## config.mk

```make
export PLATFORM = asap7
export DESIGN_NAME = a8_bus_sequencer_flat
export DESIGN_NICKNAME = d
export VERILOG_FILES = /design/src/rtl/a8_bus_sequencer_if.sv /design/src/rtl/a8_bus_sequencer.sv /design/src/flat_wrapper.sv
export SDC_FILE = /design/constraint.sdc
export NUM_CORES = 1
export LEC_CHECK = 0
export BUFFER_PORTS_ARGS = -buffer_cell BUFx2_ASAP7_75t_R
export CAP_MARGIN = 20
export CORE_MARGIN = 1
export CORE_UTILIZATION = 30
export CORNER = TC
export DETAILED_ROUTE_END_ITERATION = 10
export PLACE_DENSITY = 0.52
export SYNTH_ARGS = -nofsm -noshare
export SYNTH_HDL_FRONTEND = slang
export SYNTH_SLANG_ARGS = --single-unit
export TNS_END_PERCENT = 30
```

## constraint.sdc

```tcl
# times in ps, capacitances in fF
create_clock -name clk200 -period 500 [get_ports clk200]
set_clock_uncertainty 5 [all_clocks]
set_input_delay 100 -clock clk200 [delete_from_list [all_inputs] [get_ports clk200]]
set_output_delay 100 -clock clk200 [all_outputs]
set_load 2 [all_outputs]
```

## src/rtl/a8_bus_sequencer_if.sv

```systemverilog
// rtl/a8_bus_sequencer_if.sv - captured bus-cycle event stream (valid/ready) between sequencer and consumers
interface a8_bus_sequencer_if;
  logic        evt_valid;
  logic        evt_ready;
  logic [15:0] evt_addr;
  logic [7:0]  evt_data;
  logic        evt_rw_n;
  logic        evt_dma;

  modport master (
    output evt_valid,
    output evt_addr,
    output evt_data,
    output evt_rw_n,
    output evt_dma,
    input  evt_ready
  );

  modport slave (
    input  evt_valid,
    input  evt_addr,
    input  evt_data,
    input  evt_rw_n,
    input  evt_dma,
    output evt_ready
  );
endinterface

```

## src/rtl/a8_bus_sequencer.sv

```systemverilog
// rtl/a8_bus_sequencer.sv - per-phi2-cycle A8 bus sequencer with claim/MPD drive and 4-deep event FIFO
module a8_bus_sequencer #(
  parameter int SYNC_STAGES = 2,
  parameter int ADDR_DLY    = 8,
  parameter int DATA_DLY    = 40,
  parameter int HOLD_CYCLES = 4
) (
  input  logic        clk200,
  input  logic        rst_n,
  input  logic        a8_clk_i,
  input  logic        a8_rw_n_i,
  input  logic        a8_halt_n_i,
  input  logic        a8_rst_n_i,
  input  logic [15:0] a8_addr_i,
  input  logic [7:0]  a8_data_i,
  input  logic [15:0] cfg_base_i,
  input  logic [15:0] cfg_mask_i,
  input  logic        cfg_claim_en_i,
  input  logic        cfg_mpd_en_i,
  input  logic        ovf_clr_i,
  output logic        a8_extsel_n_o,
  output logic        a8_mpd_n_o,
  output logic        ovf_o,
  output logic [7:0]  drop_cnt_o,
  output logic        short_err_o,
  a8_bus_sequencer_if.master evt
);

  localparam logic [5:0]        ADDR_DLY_C  = 6'(ADDR_DLY);
  localparam logic [5:0]        DATA_DLY_C  = 6'(DATA_DLY);
  localparam int                HOLD_W      = $clog2(HOLD_CYCLES) + 1;
  localparam logic [HOLD_W-1:0] HOLD_LAST_C = HOLD_W'(HOLD_CYCLES - 1);

  typedef enum logic [2:0] {
    S_IDLE      = 3'd0,
    S_ADDR_WAIT = 3'd1,
    S_DATA_WAIT = 3'd2,
    S_WAIT_FALL = 3'd3,
    S_HOLD      = 3'd4
  } state_e;

  // Synchronizer bit order: {a8_rst_n, a8_halt_n, a8_rw_n, a8_clk}
  logic [3:0] sync_q [SYNC_STAGES];
  logic       phi2_prev_q;
  logic       phi2_s, rw_n_s, halt_n_s, a8_rst_n_s;
  logic       rise, fall;

  state_e      state_q, state_d;
  logic [5:0]  cnt_q, cnt_d;
  logic [HOLD_W-1:0] hold_cnt_q, hold_cnt_d;

  // FSM control strobes
  logic cnt_clr, cnt_inc, hold_clr, hold_inc;
  logic addr_latch, evt_push, short_pulse, out_release;

  // Captured cycle attributes
  logic [15:0] addr_q;
  logic        rw_n_q, dma_q;
  logic        extsel_n_q, mpd_n_q, short_err_q;
  logic        claim_c, mpd_c;

  // Event FIFO {dma, rw_n, data, addr}
  logic [25:0] fifo_mem_q [4];
  logic [1:0]  wr_ptr_q, rd_ptr_q;
  logic [2:0]  count_q;
  logic        fifo_valid, fifo_full, pop, wr_en, drop;
  logic [25:0] head;
  logic        ovf_q;
  logic [7:0]  drop_cnt_q;

  // Bring the asynchronous A8 control lines into clk200 and remember last phi2 level
  always_ff @(posedge clk200 or negedge rst_n) begin
    if (!rst_n) begin
      for (int i = 0; i < SYNC_STAGES; i++) sync_q[i] <= 4'b1110;
      phi2_prev_q <= 1'b0;
    end else begin
      sync_q[0] <= {a8_rst_n_i, a8_halt_n_i, a8_rw_n_i, a8_clk_i};
      for (int i = 1; i < SYNC_STAGES; i++) sync_q[i] <= sync_q[i-1];
      phi2_prev_q <= sync_q[SYNC_STAGES-1][0];
    end
  end

  assign phi2_s     = sync_q[SYNC_STAGES-1][0];
  assign rw_n_s     = sync_q[SYNC_STAGES-1][1];
  assign halt_n_s   = sync_q[SYNC_STAGES-1][2];
  assign a8_rst_n_s = sync_q[SYNC_STAGES-1][3];
  assign rise       = phi2_s & ~phi2_prev_q;
  assign fall       = ~phi2_s & phi2_prev_q;

  // Claim decisions use the raw address, which is quasi-static at the sample point
  assign claim_c = cfg_claim_en_i & ((a8_addr_i & cfg_mask_i) == (cfg_base_i & cfg_mask_i)) & halt_n_s;
  assign mpd_c   = cfg_mpd_en_i & (a8_addr_i[15:11] == 5'b11011);

  // FSM state register
  always_ff @(posedge clk200 or negedge rst_n) begin
    if (!rst_n) state_q <= S_IDLE;
    else        state_q <= state_d;
  end

  // FSM next-state: A8 reset dominates, an early phi2 fall aborts to HOLD
  always_comb begin
    state_d = state_q;
    if (!a8_rst_n_s) begin
      state_d = S_IDLE;
    end else begin
      case (state_q)
        S_IDLE:      if (rise) state_d = S_ADDR_WAIT;
        S_ADDR_WAIT: begin
          if (fall)                    state_d = S_HOLD;
          else if (cnt_q == ADDR_DLY_C) state_d = S_DATA_WAIT;
        end
        S_DATA_WAIT: begin
          if (fall)                    state_d = S_HOLD;
          else if (cnt_q == DATA_DLY_C) state_d = S_WAIT_FALL;
        end
        S_WAIT_FALL: if (fall) state_d = S_HOLD;
        S_HOLD: begin
          if (rise)                           state_d = S_ADDR_WAIT;
          else if (hold_cnt_q == HOLD_LAST_C) state_d = S_IDLE;
        end
        default:     state_d = S_IDLE;
      endcase
    end
  end

  // FSM outputs: per-state strobes for counters, capture, push and pin release
  always_comb begin
    cnt_clr     = 1'b0;
    cnt_inc     = 1'b0;
    hold_clr    = 1'b0;
    hold_inc    = 1'b0;
    addr_latch  = 1'b0;
    evt_push    = 1'b0;
    short_pulse = 1'b0;
    out_release = 1'b0;
    if (!a8_rst_n_s) begin
      out_release = 1'b1;
    end else begin
      case (state_q)
        S_IDLE:      cnt_clr = rise;
        S_ADDR_WAIT: begin
          if (fall) begin
            short_pulse = 1'b1;
            hold_clr    = 1'b1;
          end else begin
            cnt_inc    = 1'b1;
            addr_latch = (cnt_q == ADDR_DLY_C);
          end
        end
        S_DATA_WAIT: begin
          if (fall) begin
            short_pulse = 1'b1;
            hold_clr    = 1'b1;
          end else begin
            cnt_inc  = 1'b1;
            evt_push = (cnt_q == DATA_DLY_C);
          end
        end
        S_WAIT_FALL: hold_clr = fall;
        S_HOLD: begin
          if (rise) begin
            out_release = 1'b1;
            cnt_clr     = 1'b1;
          end else begin
            hold_inc    = 1'b1;
            out_release = (hold_cnt_q == HOLD_LAST_C);
          end
        end
        default: out_release = 1'b1;
      endcase
    end
  end

  always_comb begin
    cnt_d = cnt_q;
    if (cnt_clr)      cnt_d = 6'd0;
    else if (cnt_inc) cnt_d = cnt_q + 6'd1;
    hold_cnt_d = hold_cnt_q;
    if (hold_clr)      hold_cnt_d = '0;
    else if (hold_inc) hold_cnt_d = hold_cnt_q + 1'b1;
  end

  // Cycle counters and registered bus-pin drive
  always_ff @(posedge clk200 or negedge rst_n) begin
    if (!rst_n) begin
      cnt_q       <= 6'd0;
      hold_cnt_q  <= '0;
      addr_q      <= 16'd0;
      rw_n_q      <= 1'b1;
      dma_q       <= 1'b0;
      extsel_n_q  <= 1'b1;
      mpd_n_q     <= 1'b1;
      short_err_q <= 1'b0;
    end else begin
      cnt_q       <= cnt_d;
      hold_cnt_q  <= hold_cnt_d;
      short_err_q <= short_pulse;
      if (addr_latch) begin
        addr_q <= a8_addr_i;
        rw_n_q <= rw_n_s;
        dma_q  <= ~halt_n_s;
      end
      if (out_release) begin
        extsel_n_q <= 1'b1;
        mpd_n_q    <= 1'b1;
      end else if (addr_latch) begin
        extsel_n_q <= ~claim_c;
        mpd_n_q    <= ~mpd_c;
      end
    end
  end

  assign fifo_valid = (count_q != 3'd0);
  assign fifo_full  = (count_q == 3'd4);
  assign pop        = fifo_valid & evt.evt_ready;
  assign wr_en      = evt_push & (~fifo_full | pop);
  assign drop       = evt_push & fifo_full & ~pop;
  assign head       = fifo_mem_q[rd_ptr_q];

  // FIFO storage needs no reset: the head is only exposed while valid
  always_ff @(posedge clk200) begin
    if (wr_en) fifo_mem_q[wr_ptr_q] <= {dma_q, rw_n_q, a8_data_i, addr_q};
  end

  // FIFO pointers, occupancy and overflow bookkeeping (drop set beats clear)
  always_ff @(posedge clk200 or negedge rst_n) begin
    if (!rst_n) begin
      wr_ptr_q   <= 2'd0;
      rd_ptr_q   <= 2'd0;
      count_q    <= 3'd0;
      ovf_q      <= 1'b0;
      drop_cnt_q <= 8'd0;
    end else begin
      if (wr_en) wr_ptr_q <= wr_ptr_q + 2'd1;
      if (pop)   rd_ptr_q <= rd_ptr_q + 2'd1;
      count_q <= count_q + {2'b00, wr_en} - {2'b00, pop};
      if (drop) begin
        ovf_q <= 1'b1;
        if (drop_cnt_q != 8'hFF) drop_cnt_q <= drop_cnt_q + 8'd1;
      end else if (ovf_clr_i) begin
        ovf_q <= 1'b0;
      end
    end
  end

  assign evt.evt_valid = fifo_valid;
  assign evt.evt_addr  = fifo_valid ? head[15:0]  : 16'd0;
  assign evt.evt_data  = fifo_valid ? head[23:16] : 8'd0;
  assign evt.evt_rw_n  = fifo_valid ? head[24]    : 1'b1;
  assign evt.evt_dma   = fifo_valid ? head[25]    : 1'b0;

  assign a8_extsel_n_o = extsel_n_q;
  assign a8_mpd_n_o    = mpd_n_q;
  assign ovf_o         = ovf_q;
  assign drop_cnt_o    = drop_cnt_q;
  assign short_err_o   = short_err_q;

endmodule

```

## src/flat_wrapper.sv

```systemverilog
// flat-port wrapper written by rule: the top's interface ports become plain ports
module a8_bus_sequencer_flat 
#(
  parameter int SYNC_STAGES = 2,
  parameter int ADDR_DLY    = 8,
  parameter int DATA_DLY    = 40,
  parameter int HOLD_CYCLES = 4
)
  (clk200, rst_n, a8_clk_i, a8_rw_n_i, a8_halt_n_i, a8_rst_n_i, a8_addr_i, a8_data_i, cfg_base_i, cfg_mask_i, cfg_claim_en_i, cfg_mpd_en_i, ovf_clr_i, a8_extsel_n_o, a8_mpd_n_o, ovf_o, drop_cnt_o, short_err_o, evt_evt_valid, evt_evt_addr, evt_evt_data, evt_evt_rw_n, evt_evt_dma, evt_evt_ready);
  a8_bus_sequencer_if evt_i ();
  input  logic clk200;
  input  logic rst_n;
  input  logic a8_clk_i;
  input  logic a8_rw_n_i;
  input  logic a8_halt_n_i;
  input  logic a8_rst_n_i;
  input  logic [15:0] a8_addr_i;
  input  logic [7:0] a8_data_i;
  input  logic [15:0] cfg_base_i;
  input  logic [15:0] cfg_mask_i;
  input  logic cfg_claim_en_i;
  input  logic cfg_mpd_en_i;
  input  logic ovf_clr_i;
  output logic a8_extsel_n_o;
  output logic a8_mpd_n_o;
  output logic ovf_o;
  output logic [7:0] drop_cnt_o;
  output logic short_err_o;
  output wire logic [$bits(evt_i.evt_valid)-1:0] evt_evt_valid;
  output wire logic [$bits(evt_i.evt_addr)-1:0] evt_evt_addr;
  output wire logic [$bits(evt_i.evt_data)-1:0] evt_evt_data;
  output wire logic [$bits(evt_i.evt_rw_n)-1:0] evt_evt_rw_n;
  output wire logic [$bits(evt_i.evt_dma)-1:0] evt_evt_dma;
  input wire logic [$bits(evt_i.evt_ready)-1:0] evt_evt_ready;
  assign evt_evt_valid = evt_i.evt_valid;
  assign evt_evt_addr = evt_i.evt_addr;
  assign evt_evt_data = evt_i.evt_data;
  assign evt_evt_rw_n = evt_i.evt_rw_n;
  assign evt_evt_dma = evt_i.evt_dma;
  assign evt_i.evt_ready = evt_evt_ready;
  a8_bus_sequencer #(.SYNC_STAGES(SYNC_STAGES), .ADDR_DLY(ADDR_DLY), .DATA_DLY(DATA_DLY), .HOLD_CYCLES(HOLD_CYCLES)) u_core (.clk200(clk200), .rst_n(rst_n), .a8_clk_i(a8_clk_i), .a8_rw_n_i(a8_rw_n_i), .a8_halt_n_i(a8_halt_n_i), .a8_rst_n_i(a8_rst_n_i), .a8_addr_i(a8_addr_i), .a8_data_i(a8_data_i), .cfg_base_i(cfg_base_i), .cfg_mask_i(cfg_mask_i), .cfg_claim_en_i(cfg_claim_en_i), .cfg_mpd_en_i(cfg_mpd_en_i), .ovf_clr_i(ovf_clr_i), .a8_extsel_n_o(a8_extsel_n_o), .a8_mpd_n_o(a8_mpd_n_o), .ovf_o(ovf_o), .drop_cnt_o(drop_cnt_o), .short_err_o(short_err_o), .evt(evt_i));
endmodule
```

Word level (Yosys, flattened, before mapping):

Memories as Yosys holds them, arrays and structs flattened.
Index checks and enable logic that the tools add are counted.

* $add $sub $neg: 7
* multiply operators: 0
* div/mod/pow operators: 0
* $lt $le $gt $ge: 0
* equality and inequality tests: 16
* shift-type cells: 0
* muxes and demuxes: 49
* bitwise operators: 19
* reductions and logical operators: 10

Operators with widths (number)
* two-way mux 3 bit: 11
* bitwise AND 16 bit: 2
* two-way mux 1 bit: 30
* equality test 16 bit: 1
* two-way mux 16 bit: 1
* case mux 3 bit (5 select lines): 1
* two-way mux 6 bit: 2
* != test 4 bit, second input constant: 3
* bitwise AND 1 bit: 9
* equality test 3 x 2 -> 1 bit, second input constant: 3
* adder 8 x 1 -> 8 bit, second input constant: 1
* two-way mux 8 bit: 1
* != test 8 bit, second input constant: 1
* nonzero test 2 bit: 4
* inverter 1 bit: 7
* adder 6 x 1 -> 6 bit, second input constant: 1
* equality test 3 bit, second input constant: 2
* equality test 6 x 4 -> 1 bit, second input constant: 1
* equality test 6 bit, second input constant: 1
* != test 3 bit, second input constant: 2
* case mux 1 bit (2 select lines): 3
* equality test 5 bit, second input constant: 1
* AND reduction 5 bit: 1
* adder 2 x 1 -> 2 bit, second input constant: 2
* other kinds (10): 10

* bits in registers: 58
* bits in latches: 0
* bits in writable memories: 104
* memory bits (read-only): 0
* input port bits: 66
* word-level logic and storage cells: 119
* memories kept: 1

Memory list
* u_core.fifo_mem_q: words 4, bits a word 26, read ports 1, clocked after Yosys merged registers in 0, wr ports 1, RTL line a8_bus_sequencer.sv:63 `logic [25:0] fifo_mem_q [4];`

Logic depth before layout (Yosys ltp):

Gate-level depths: netlist (run 1).

* depth after elaboration: 8
* mapped depth: 8
* depth with buffers taken out: 6

Least setup slack after synthesis (run 1):

No wires, ideal clock.

* path kind: flip-flop to output port
* start point: register u_core.rd_ptr_q[0]
* end point: output port evt_evt_addr[0]
* arrival time: 219.7 ps
* data required time: 395.0 ps
* setup slack: 175.3 ps
* cell stages (with the launch flop): 7
* path buffers: 3
* cells stage by stage: DFFASRHQNx1 -> BUFx2 -> BUFx2 -> BUFx2 -> NAND2x1 -> OA211x2 -> OA21x2

* word-level cells in the longest chain between the ends: 2

RTL lines
* from (decl): RTL line a8_bus_sequencer.sv:64 `logic [1:0] wr_ptr_q, rd_ptr_q;`
* from (signal assigned): RTL line a8_bus_sequencer.sv:235 `if (pop) rd_ptr_q <= rd_ptr_q + 2'd1;`
* memory read (4 x 26 bit)
* two-way mux 16 bit: RTL line a8_bus_sequencer.sv:247 `assign evt.evt_addr = fifo_valid ? head[15:0] : 16'd0;`
* to (decl): RTL line flat_wrapper.sv:30 `output wire logic [$bits(evt_i.evt_addr)-1:0] evt_evt_addr;`

No other way between the ends.

Worst setup path after layout (run 1):

* start point: register u_core.rd_ptr_q[0]
* end point: output port evt_evt_addr[7]

Same word-level chain as after synthesis.

==> flow_summary_export.csv, run 1 <==
group,metric,value,unit
sta,fmax,2150,MHz
sta,rsz0062_at_grt,"no",
global_route,grt_usage,0.0661,
drt,postRouteAntennaNets,0,
global_route,overflow,0,
run_status,status,"finished clean",
logic_synthesis,synth_xor_area_frac,0.0397,
sta,timing.final.ws_setup,34.5,ps
drt,drt_iter0_markers,193,
drt,routedWlPerCell,2.27,um
global_route,grt_first_pass_wirelength,3980,um
logic_synthesis,yosys_warnings,1,
sta,relSlewSlack,0.397,
drt,drtPass1Iterations,3,
placed_design,port_buffers,104,
critical_path,cp.required,395,ps
clock_tree,postCtsSetupBuffers,0,
sta,worstMarginPinSlew,193,ps
logic_synthesis,syn-cell-area,118,sq um
critical_path,worstSetupPathType,"reg2out",
global_route,grt_max_degree,56,
critical_path,cp.arrival,361,ps
critical_path,crit_chain,"BUFx6f -> NAND2x1 -> OA211x2 -> OA21x2 -> BUFx2",
power_and_ir_drop,vdd_ir_drop_max,3310,uV
clock_tree,clock_latency,87,ps
drt,vias,8069,
floorplanning,rows,73,
sta,slew_violations,0,
layout,final_util,0.345,
critical_path,critPathMaxFanout,38,
logic_synthesis,synth-async-reset-ratio,0.358,
floorplanning,io_pins,105,
layout,final_nets,1050,
logic_synthesis,ys_ff_latch,162,
sta,period_minus_slack,466,ps
logic_synthesis,synth_compound_area_frac,0.249,
floorplanning,die-area,475,sq um
clock_tree,cts.clk_slew.worst_paths,18,ps
critical_path,cpMaxStageDelayCell,"DFFASRHQNx1",
sta,finalSetupViolations,0,
clock_tree,clk_path_buf_depth,2,
sta,hold_violations,0,
power_and_ir_drop,finalPower,1.23,mW
logic_synthesis,synthAdderAreaFrac,0.00174,
clock_tree,numClockSinks,162,
clock_tree,cts-root-buf,"BUFx4",
critical_path,end_kind,"primary output",
critical_path,max_stage_delay,106,ps
min_path,hp-class,"in2reg",
layout,drive_above_1_share,0.345,
floorplanning,core_area,390,sq um
logic_synthesis,ys.flop_type,"DFFHQNx1",
sta,min_period_over_period,0.931,
sta,setup_tns,0,ps
layout,num_antenna_cells,0,
logic_synthesis,synth_top_area_frac,0.258,
drt,drc,0,
clock_tree,post_cts_resized,0,
critical_path,start_kind,"flop",
placed_design,finalWeightedCongestion,0.543,
drt,vias_per_cell,7.07,
logic_synthesis,synth_cell_types,39,
layout,synthToLayoutAreaGrowth,14.1,%
logic_synthesis,synthSimpleGateAreaFrac,0.180,
logic_synthesis,ys_top_cells_by_count,"DFFHQNx1 (104), INVx1 (104), OA21x2 (83)",
logic_synthesis,synth_top_cell_by_area,"DFFHQNx1",
logic_synthesis,syn_inst,850,
power_and_ir_drop,powerDensity,9200,nW/um^2
floorplanning,dieWidth,21.8,um
logic_synthesis,synth_comb_area_leader,"compound AO/OA/AOI/OAI gates",
drt,wirelength,2590,um
placed_design,pre_cts_slack,119,ps
floorplanning,dieHeight,21.8,um
global_route,grt_pass1_vias,7239,
clock_tree,hold_buffers,0,
logic_synthesis,syn_avg_cell_area,0.138,sq um
floorplanning,start_util,0.302,
clock_tree,htreeDepth,4,
job,drv_cap,0,
logic_synthesis,seq_area_frac_synth,0.445,
power_and_ir_drop,total_leakage_power,112,nW
clock_tree,cts_buffers,17,
logic_synthesis,synth.area.top_cells,"DFFHQNx1 (26%), DFFASRHQNx1 (19%), AOI21x1 (7.3%)",
clock_tree,cts_tree,"built",
placed_design,dp_hpwl,1710,um
## per-stage QoR
stage | area (sq um) | cells | hold WS (ps)
floorplan | 120 | 907 | 41.6
global placement | 128 | 1110 | 41.8
detailed placement | 128 | 1110 | 42.0
CTS | 134 | 1142 | 4.05
global route | 134 | 1142 | 1.73
finish | 134 | 1142 | 9.71
## layer usage
layer | vias to the layer above | wire, um | GRT usage
M1 | 3106 | - | -
M2 | 4535 | 1150 | 0.161
M3 | 360 | 1190 | 0.124
M4 | 68 | 186 | 0.0206
M5 | 0 | 64 | 0.0183
M6 | 0 | 0 | 0
M7 | - | 0 | 0
## critical path, delay by kind of cell, from the launching register on
family                 cells  cell delay [ps]
AOI/OAI and AO/OA          2               62
buffers and inverters      2               70
DFF                        1              106
and+or+nand+nor            1               16
## registers in the layout, summed over array words and instances, names as in the netlist, 2 cells and up
register	flops
u_core.addr_q	16
u_core.cnt_q	6
u_core.count_q	3
u_core.drop_cnt_o	8
u_core.fifo_mem_q	104
u_core.hold_cnt_q	3
u_core.rd_ptr_q	2
u_core.state_q	3
u_core.sync_q	4
u_core.wr_ptr_q	2
## report_power, final
part	leakage, nW	internal (mW)	switching (mW)
registers	31.9	0.385	0.0436
logic	72.2	0.233	0.217
clock network	7.77	0.193	0.163
total	112	0.810	0.424
## worst paths after layout
path,slack [ps],startpoint,to,cells after the start
max in group asynchronous,339,rst_n,u_core.count_q[0],2
min in group asynchronous,43,rst_n,u_core.dma_q,1
setup reg to reg,120,u_core.state_q[0],u_core.fifo_mem_q[1][20],5
hold reg to reg,41,u_core.sync_q[5],u_core.rw_n_s,1
hold / removal,10,a8_rw_n_i,u_core.sync_q[5],1
setup / recovery,34,u_core.rd_ptr_q[0],evt_evt_addr[7],5
## cell type report
cell class / count / area [sq um]
Clock inverter: 10 / 1.82
Multi-Input combinational cell: 521 / 55.4
Clock buffer: 22 / 4.36
Sequential cell: 162 / 52.3
Fill cell: 1877 / 255
Tie cell: 58 / 2.54
Timing Repair Buffer: 118 / 8.92
Tap cell: 146 / 4.26
Inverter: 105 / 4.61
## cells in the final DEF (no fill, tap or decap), types with 8 or more instances in the layout
cell type,n
AO21x1,37
AND2x2,11
OR5x1,11
OR4x1,10
AOI21x1,74
XOR2x2,18
NOR2x1,18
OA211x2,55
AND3x1,59
XNOR2x2,10
DFFASRHQNx1,58
OAI21x1,8
NAND2x1,62
INVx1,104
BUFx10,18
TIEHIx1,58
OR3x1,28
BUFx3,12
BUFx2,106
DFFHQNx1,104
OA21x2,83
## cells by family (layout without fill, tap and decap cells)
group                    after synthesis  in the layout
flip-flops                           162            162
other                                  1             58
XOR/XNOR                              29             29
AO/OA/AOI/OAI                        268            268
AND/OR/NAND/NOR                      223            223
buffers and inverters                166            255
adder cells (fa/ha/maj)                1              1
Power figures use the tool's default switching activity.
==> run 2, diff against run 1 <==
clock period = 494 ps   (was 500 ps; I/O delays follow)
==> run 2 against run 1 <==
Against the previous run:
- design area grew 0.40%
- global-route usage is essentially flat
- count of clock-buffer cells in the layout grew 1
- total power increased by 3.9%
- setup slack better by 2.1 ps
- hold slack got worse by 3.0 ps
- register-to-register slack got worse by 3 ps
- largest cell class unchanged
==> flow_summary_export.csv, run 2 (same netlist as run 1, synthesis figures left out) <==
group,metric,value,unit
layout,multi_input_area,55.4,sq um
run_status,status,"finished clean",
critical_path,crit_path_start,"u_core.rd_ptr_q[0]",
global_route,grt_max_degree,64,
clock_tree,post_cts_resized,0,
sta,finalSetupViolations,0,
floorplanning,die-area,475,sq um
layout,num_antenna_cells,0,
layout,drive_above_1_share,0.345,
clock_tree,numClockSinks,162,
sta,period_minus_slack,457,ps
sta,slew_violations,0,
drt,drc,0,
sta,min_period_over_period,0.926,
drt,wirelength,2580,um
critical_path,cp.buffers_inverters,4,
job,drv_cap,0,
sta,relSlewSlack,0.382,
global_route,grt_first_pass_wirelength,3920,um
layout,final_common_cell,"BUFx2",
placed_design,placed_cells,1109,
critical_path,crit_path_frequent_cell,"INVx1",
drt,vias,7863,
critical_path,cp.required,390,ps
critical_path,rrSetupSlack,116,ps
critical_path,critPathMaxFanout,41,
floorplanning,start_util,0.302,
critical_path,path_depth,6,
critical_path,cp.arrival,354,ps
sta,hold_violations,0,
clock_tree,clock_latency,89,ps
layout,synthToLayoutAreaGrowth,14.6,%
floorplanning,io_pins,105,
floorplanning,dieHeight,21.8,um
drt,wl_m2,1110,um
clock_tree,postCtsSetupBuffers,0,
critical_path,endpoint,"evt_evt_rw_n",
sta,fmax,2190,MHz
drt,drtPass1Iterations,4,
critical_path,crit_chain,"BUFx3 -> INVx1 -> AO21x1 -> OA211x2 -> INVx1 -> BUFx2",
power_and_ir_drop,total_leakage_power,113,nW
placed_design,port_buffers,104,
clock_tree,htreeDepth,4,
layout,largest-register,"u_core.fifo_mem_q",
floorplanning,rows,73,
sta,rsz0062_at_grt,"no",
clock_tree,hold_buffers,0,
drt,routedWlPerCell,2.26,um
power_and_ir_drop,vdd_ir_drop_max,2720,uV
global_route,overflow,0,
layout,final_cell_mix,"BUFx2 (105), INVx1 (104), DFFHQNx1 (104)",
layout,final_cell_count_no_fill,1141,
clock_tree,cts_tree,"built",
min_path,hp-class,"in2reg",
layout,fillers,1893,
drt,m4WireLength,164,um
drt,drt_iter0_markers,173,
sta,worstMarginPinSlew,198,ps
clock_tree,cts_buffers,17,
clock_tree,clk_path_buf_depth,2,
power_and_ir_drop,powerDensity,9510,nW/um^2
placed_design,dp_hpwl,1700,um
sta,setup_tns,0,ps
critical_path,reg2regPathDepth,5,
critical_path,end_kind,"primary output",
drt,postRouteAntennaNets,0,
floorplanning,core_area,390,sq um
layout,largest_reg_flops,104,
critical_path,worstSetupPathType,"reg2out",
critical_path,timing.rr.start,"u_core.state_q[0]",
drt,vias_per_cell,6.89,
critical_path,cp_top_family,"buffers and inverters",
global_route,grt_pass1_vias,7201,
critical_path,start_kind,"flop",
critical_path,max_stage_delay,65,ps
layout,final_util,0.346,
floorplanning,dieWidth,21.8,um
drt,wl_m3,1230,um
global_route,grt_usage,0.0657,
layout,final_nets,1049,
layout,seq_area,52.3,sq um
placed_design,finalWeightedCongestion,0.542,
layout,design_area,135,sq um
critical_path,rr_endpoint,"u_core.fifo_mem_q[1][23]",
critical_path,cpMaxStageDelayCell,"DFFASRHQNx1",
clock_tree,cts.clk_slew.worst_paths,21,ps
clock_tree,cts-root-buf,"BUFx4",
placed_design,placed_cell_area,128,sq um
## run 2: cell types whose count changed in the layout (fill, tap and decap cells not counted)
cell          before  now
BUFx3             12   11
BUFx24             1    3
BUFx2            106  105
INVx6              1    0
CKINVDCx8          1    0
BUFx10            18   17
BUFx4f             0    1
CKINVDCx5p33       3    4
INVx3              3    2
INVx5              2    3
## run 2: final cells by class
class,count,share of cell area
flip-flops and latches,162,0.388
multi-input cells,521,0.411
well taps,146,0.0316
tie cells,58,0.0188
inverters,105,0.0342
clock buffers,23,0.0377
repair buffers,117,0.0656
clock inverters,9,0.0129
## run 2: report_power, final
group	total (mW)	switching, mW	leakage, nW	internal (mW)
combinational	0.460	0.227	72.1	0.234
clock	0.393	0.166	8.80	0.227
sequential	0.429	0.0394	31.9	0.389
## run 2: how the worst min path moves through the flow
stage,depth (start not counted),slack [ps],endpoint,startpoint
5_1_grt,1,0.3,u_core.sync_q[7],a8_rst_n_i
3_5_place_dp,1,42,u_core.rw_n_s,u_core.sync_q[5]
4_1_cts,1,3,u_core.sync_q[7],a8_rst_n_i
6_report,1,7,u_core.sync_q[7],a8_rst_n_i
2_1_floorplan,1,42,u_core.a8_rst_n_s,u_core.sync_q[7]
3_3_place_gp,1,42,u_core.halt_n_s,u_core.sync_q[6]
## run 2: metal layers
| layer | global-route usage | part of all wire |
|---|---|---|
| M4 | 0.0211 | 0.064 |
| M5 | 0.0182 | 0.026 |
| M2 | 0.152 | 0.43 |
| M3 | 0.130 | 0.48 |
| M6 | 0 | 0 |
| M7 | 0 | 0 |
## run 2: worst register-to-register path, delay by kind of cell, from the launching register on
kind / cells / stage delay [ps]
DFF: 1 / 96
AOI/OAI and AO/OA: 1 / 50
and+or+nand+nor: 3 / 191
buffers and inverters: 1 / 21
## run 2: per-stage QoR
stage	worst slack (ps)	power, mW	hold slack (ps)
finish	36.6	1.28	6.66
global route	19.6	1.33	0.274
CTS	31.8	1.30	3.06
detailed placement	118	0.907	42.0
global placement	122	0.906	42.0
floorplan	171	0.808	41.6
==> run 3, diff against run 2 <==
CORE_ASPECT_RATIO = 0.6   (was default)
PLACE_DENSITY = default   (was 0.52)
clock period = 390 ps   (was 494 ps; I/O delays follow)
==> run 3 against run 2 <==
Against the previous run:
- setup slack got worse by 34 ps
- routed wire length increased by 3.5%
- critical path depth decreased by 1
- hold slack got worse by 3.5 ps
- count of clock-buffer cells in the layout decreased by 2
- register-to-register slack got worse by 81 ps
- final cell count increased by 1.8%
- global-route usage increased by 0.17 points
==> flow_summary_export.csv, run 3 (same netlist as run 1, synthesis figures left out) <==
group,metric,value,unit
drt,drtPass1Iterations,3,
sta,fmax,2580,MHz
layout,largest-register,"u_core.fifo_mem_q",
power_and_ir_drop,finalPower,1.80,mW
layout,drive_above_1_share,0.365,
placed_design,dp_hpwl,1780,um
floorplanning,io_pins,105,
placed_design,placed_cell_area,129,sq um
min_path,hp-class,"in2reg",
layout,multi_input_area,55.6,sq um
critical_path,cp.buffers_inverters,2,
critical_path,critPathMaxFanout,32,
floorplanning,dieWidth,27.6,um
floorplanning,rows,56,
drt,drt_iter0_markers,149,
power_and_ir_drop,sw_frac_of_total,0.328,
sta,fin_hold_ws,3.20,ps
layout,final_cell_count_no_fill,1162,
global_route,grt_pass1_vias,7426,
layout,largest_reg_flops,104,
drt,wirelength,2670,um
critical_path,cp.required,307,ps
layout,final_cell_mix,"DFFHQNx1 (104), INVx1 (102), BUFx2 (95)",
layout,fillers,1794,
clock_tree,cts-root-buf,"BUFx8",
layout,seq_area,52.3,sq um
critical_path,cpMaxStageDelayCell,"DFFASRHQNx1",
critical_path,max_stage_delay,70,ps
floorplanning,dieHeight,17.3,um
clock_tree,cts_buffers,17,
global_route,overflow,0,
clock_tree,htreeDepth,4,
critical_path,cp_top_family,"buffers and inverters",
power_and_ir_drop,p_sw,592,uW
layout,final_util,0.360,
clock_tree,numClockSinks,162,
sta,rsz0062_at_grt,"yes",
run_status,status,"finished clean",
power_and_ir_drop,clock_power_share,0.312,
sta,relSlewSlack,0.498,
floorplanning,die-area,478,sq um
placed_design,placed_cells,1115,
global_route,grt_usage,0.0674,
clock_tree,clock_latency,79,ps
sta,timing.final.ws_setup,2.17,ps
job,drv_cap,0,
layout,final_common_cell,"DFFHQNx1",
drt,drc,0,
sta,period_minus_slack,388,ps
critical_path,end_kind,"primary output",
placed_design,pre_cts_slack,42.4,ps
sta,finalSetupViolations,0,
clock_tree,cts_tree,"built",
critical_path,start_kind,"flop",
power_and_ir_drop,p_comb_frac,0.388,
sta,worstMarginPinSlew,161,ps
layout,design_area,139,sq um
floorplanning,core_area,385,sq um
power_and_ir_drop,powerDensity,13000,nW/um^2
sta,hold_violations,0,
critical_path,worstSetupPathType,"reg2out",
drt,vias,8245,
placed_design,finalWeightedCongestion,0.534,
placed_design,port_buffers,104,
layout,num_antenna_cells,0,
critical_path,cp.arrival,305,ps
clock_tree,clk_path_buf_depth,2,
clock_tree,cts.clk_slew.worst_paths,13,ps
power_and_ir_drop,total_leakage_power,122,nW
layout,final_nets,1075,
layout,synthToLayoutAreaGrowth,18.1,%
power_and_ir_drop,vdd_ir_drop_max,3820,uV
power_and_ir_drop,power_frac_seq,0.300,
sta,setup_tns,0,ps
sta,min_period_over_period,0.994,
drt,routedWlPerCell,2.29,um
power_and_ir_drop,p_int,1.21,mW
critical_path,crit_chain,"BUFx5 -> NAND2x1 -> OA211x2 -> OA21x2 -> BUFx2",
floorplanning,start_util,0.305,
drt,postRouteAntennaNets,0,
drt,vias_per_cell,7.10,
global_route,grt_first_pass_wirelength,4020,um
global_route,grt_max_degree,38,
sta,slew_violations,0,
-- run 3: final timing paths --
check,cells past startpoint,start,slack (ps),endpoint
setup / recovery,5,u_core.rd_ptr_q[0],2,evt_evt_data[2]
hold / removal,2,ovf_clr_i,3,u_core.ovf_o
setup reg to reg,5,u_core.cnt_q[0],35,u_core.fifo_mem_q[2][17]
hold reg to reg,1,u_core.sync_q[5],38,u_core.rw_n_s
max in group asynchronous,2,rst_n,246,u_core.drop_cnt_o[5]
min in group asynchronous,1,rst_n,20,u_core.addr_q[6]
-- run 3: cell type report --
type,count,area share
Clock buffer,21,0.0437
Clock inverter,11,0.00661
Inverter,105,0.0334
Multi-Input combinational cell,521,0.400
Sequential cell,162,0.377
Tap cell,141,0.0296
Tie cell,58,0.0183
Timing Repair Buffer,143,0.0914
-- run 3: timing repair --
action | 4_1_cts | 5_1_grt
hold buffers | 4 | 0
setup buffers | 5 | 2
pin swaps | 0 | 6
gates cloned | 1 | 4
endpoints found under the setup margin | 27 | 26
hold endpoints to repair | 4 | 0
gates resized for setup | 10 | 34
-- run 3: power by group through the flow --
stage | Sequential (mW) | Clock (mW) | Combinational [mW]
3_5_place_dp | 0.551 | 0 | 0.618
6_report | 0.540 | 0.562 | 0.700
2_1_floorplan | 0.538 | 0 | 0.486
4_1_cts | 0.541 | 0.567 | 0.647
5_1_grt | 0.543 | 0.583 | 0.733
3_3_place_gp | 0.551 | 0 | 0.616
-- run 3: routing by layer --
layer	up-vias	global-route usage	routed length (um)
M1	3156	-	-
M4	87	0.0234	203
M6	0	0	0
M7	-	0	0
M3	381	0.116	1140
M2	4621	0.174	1230
M5	0	0.0196	88
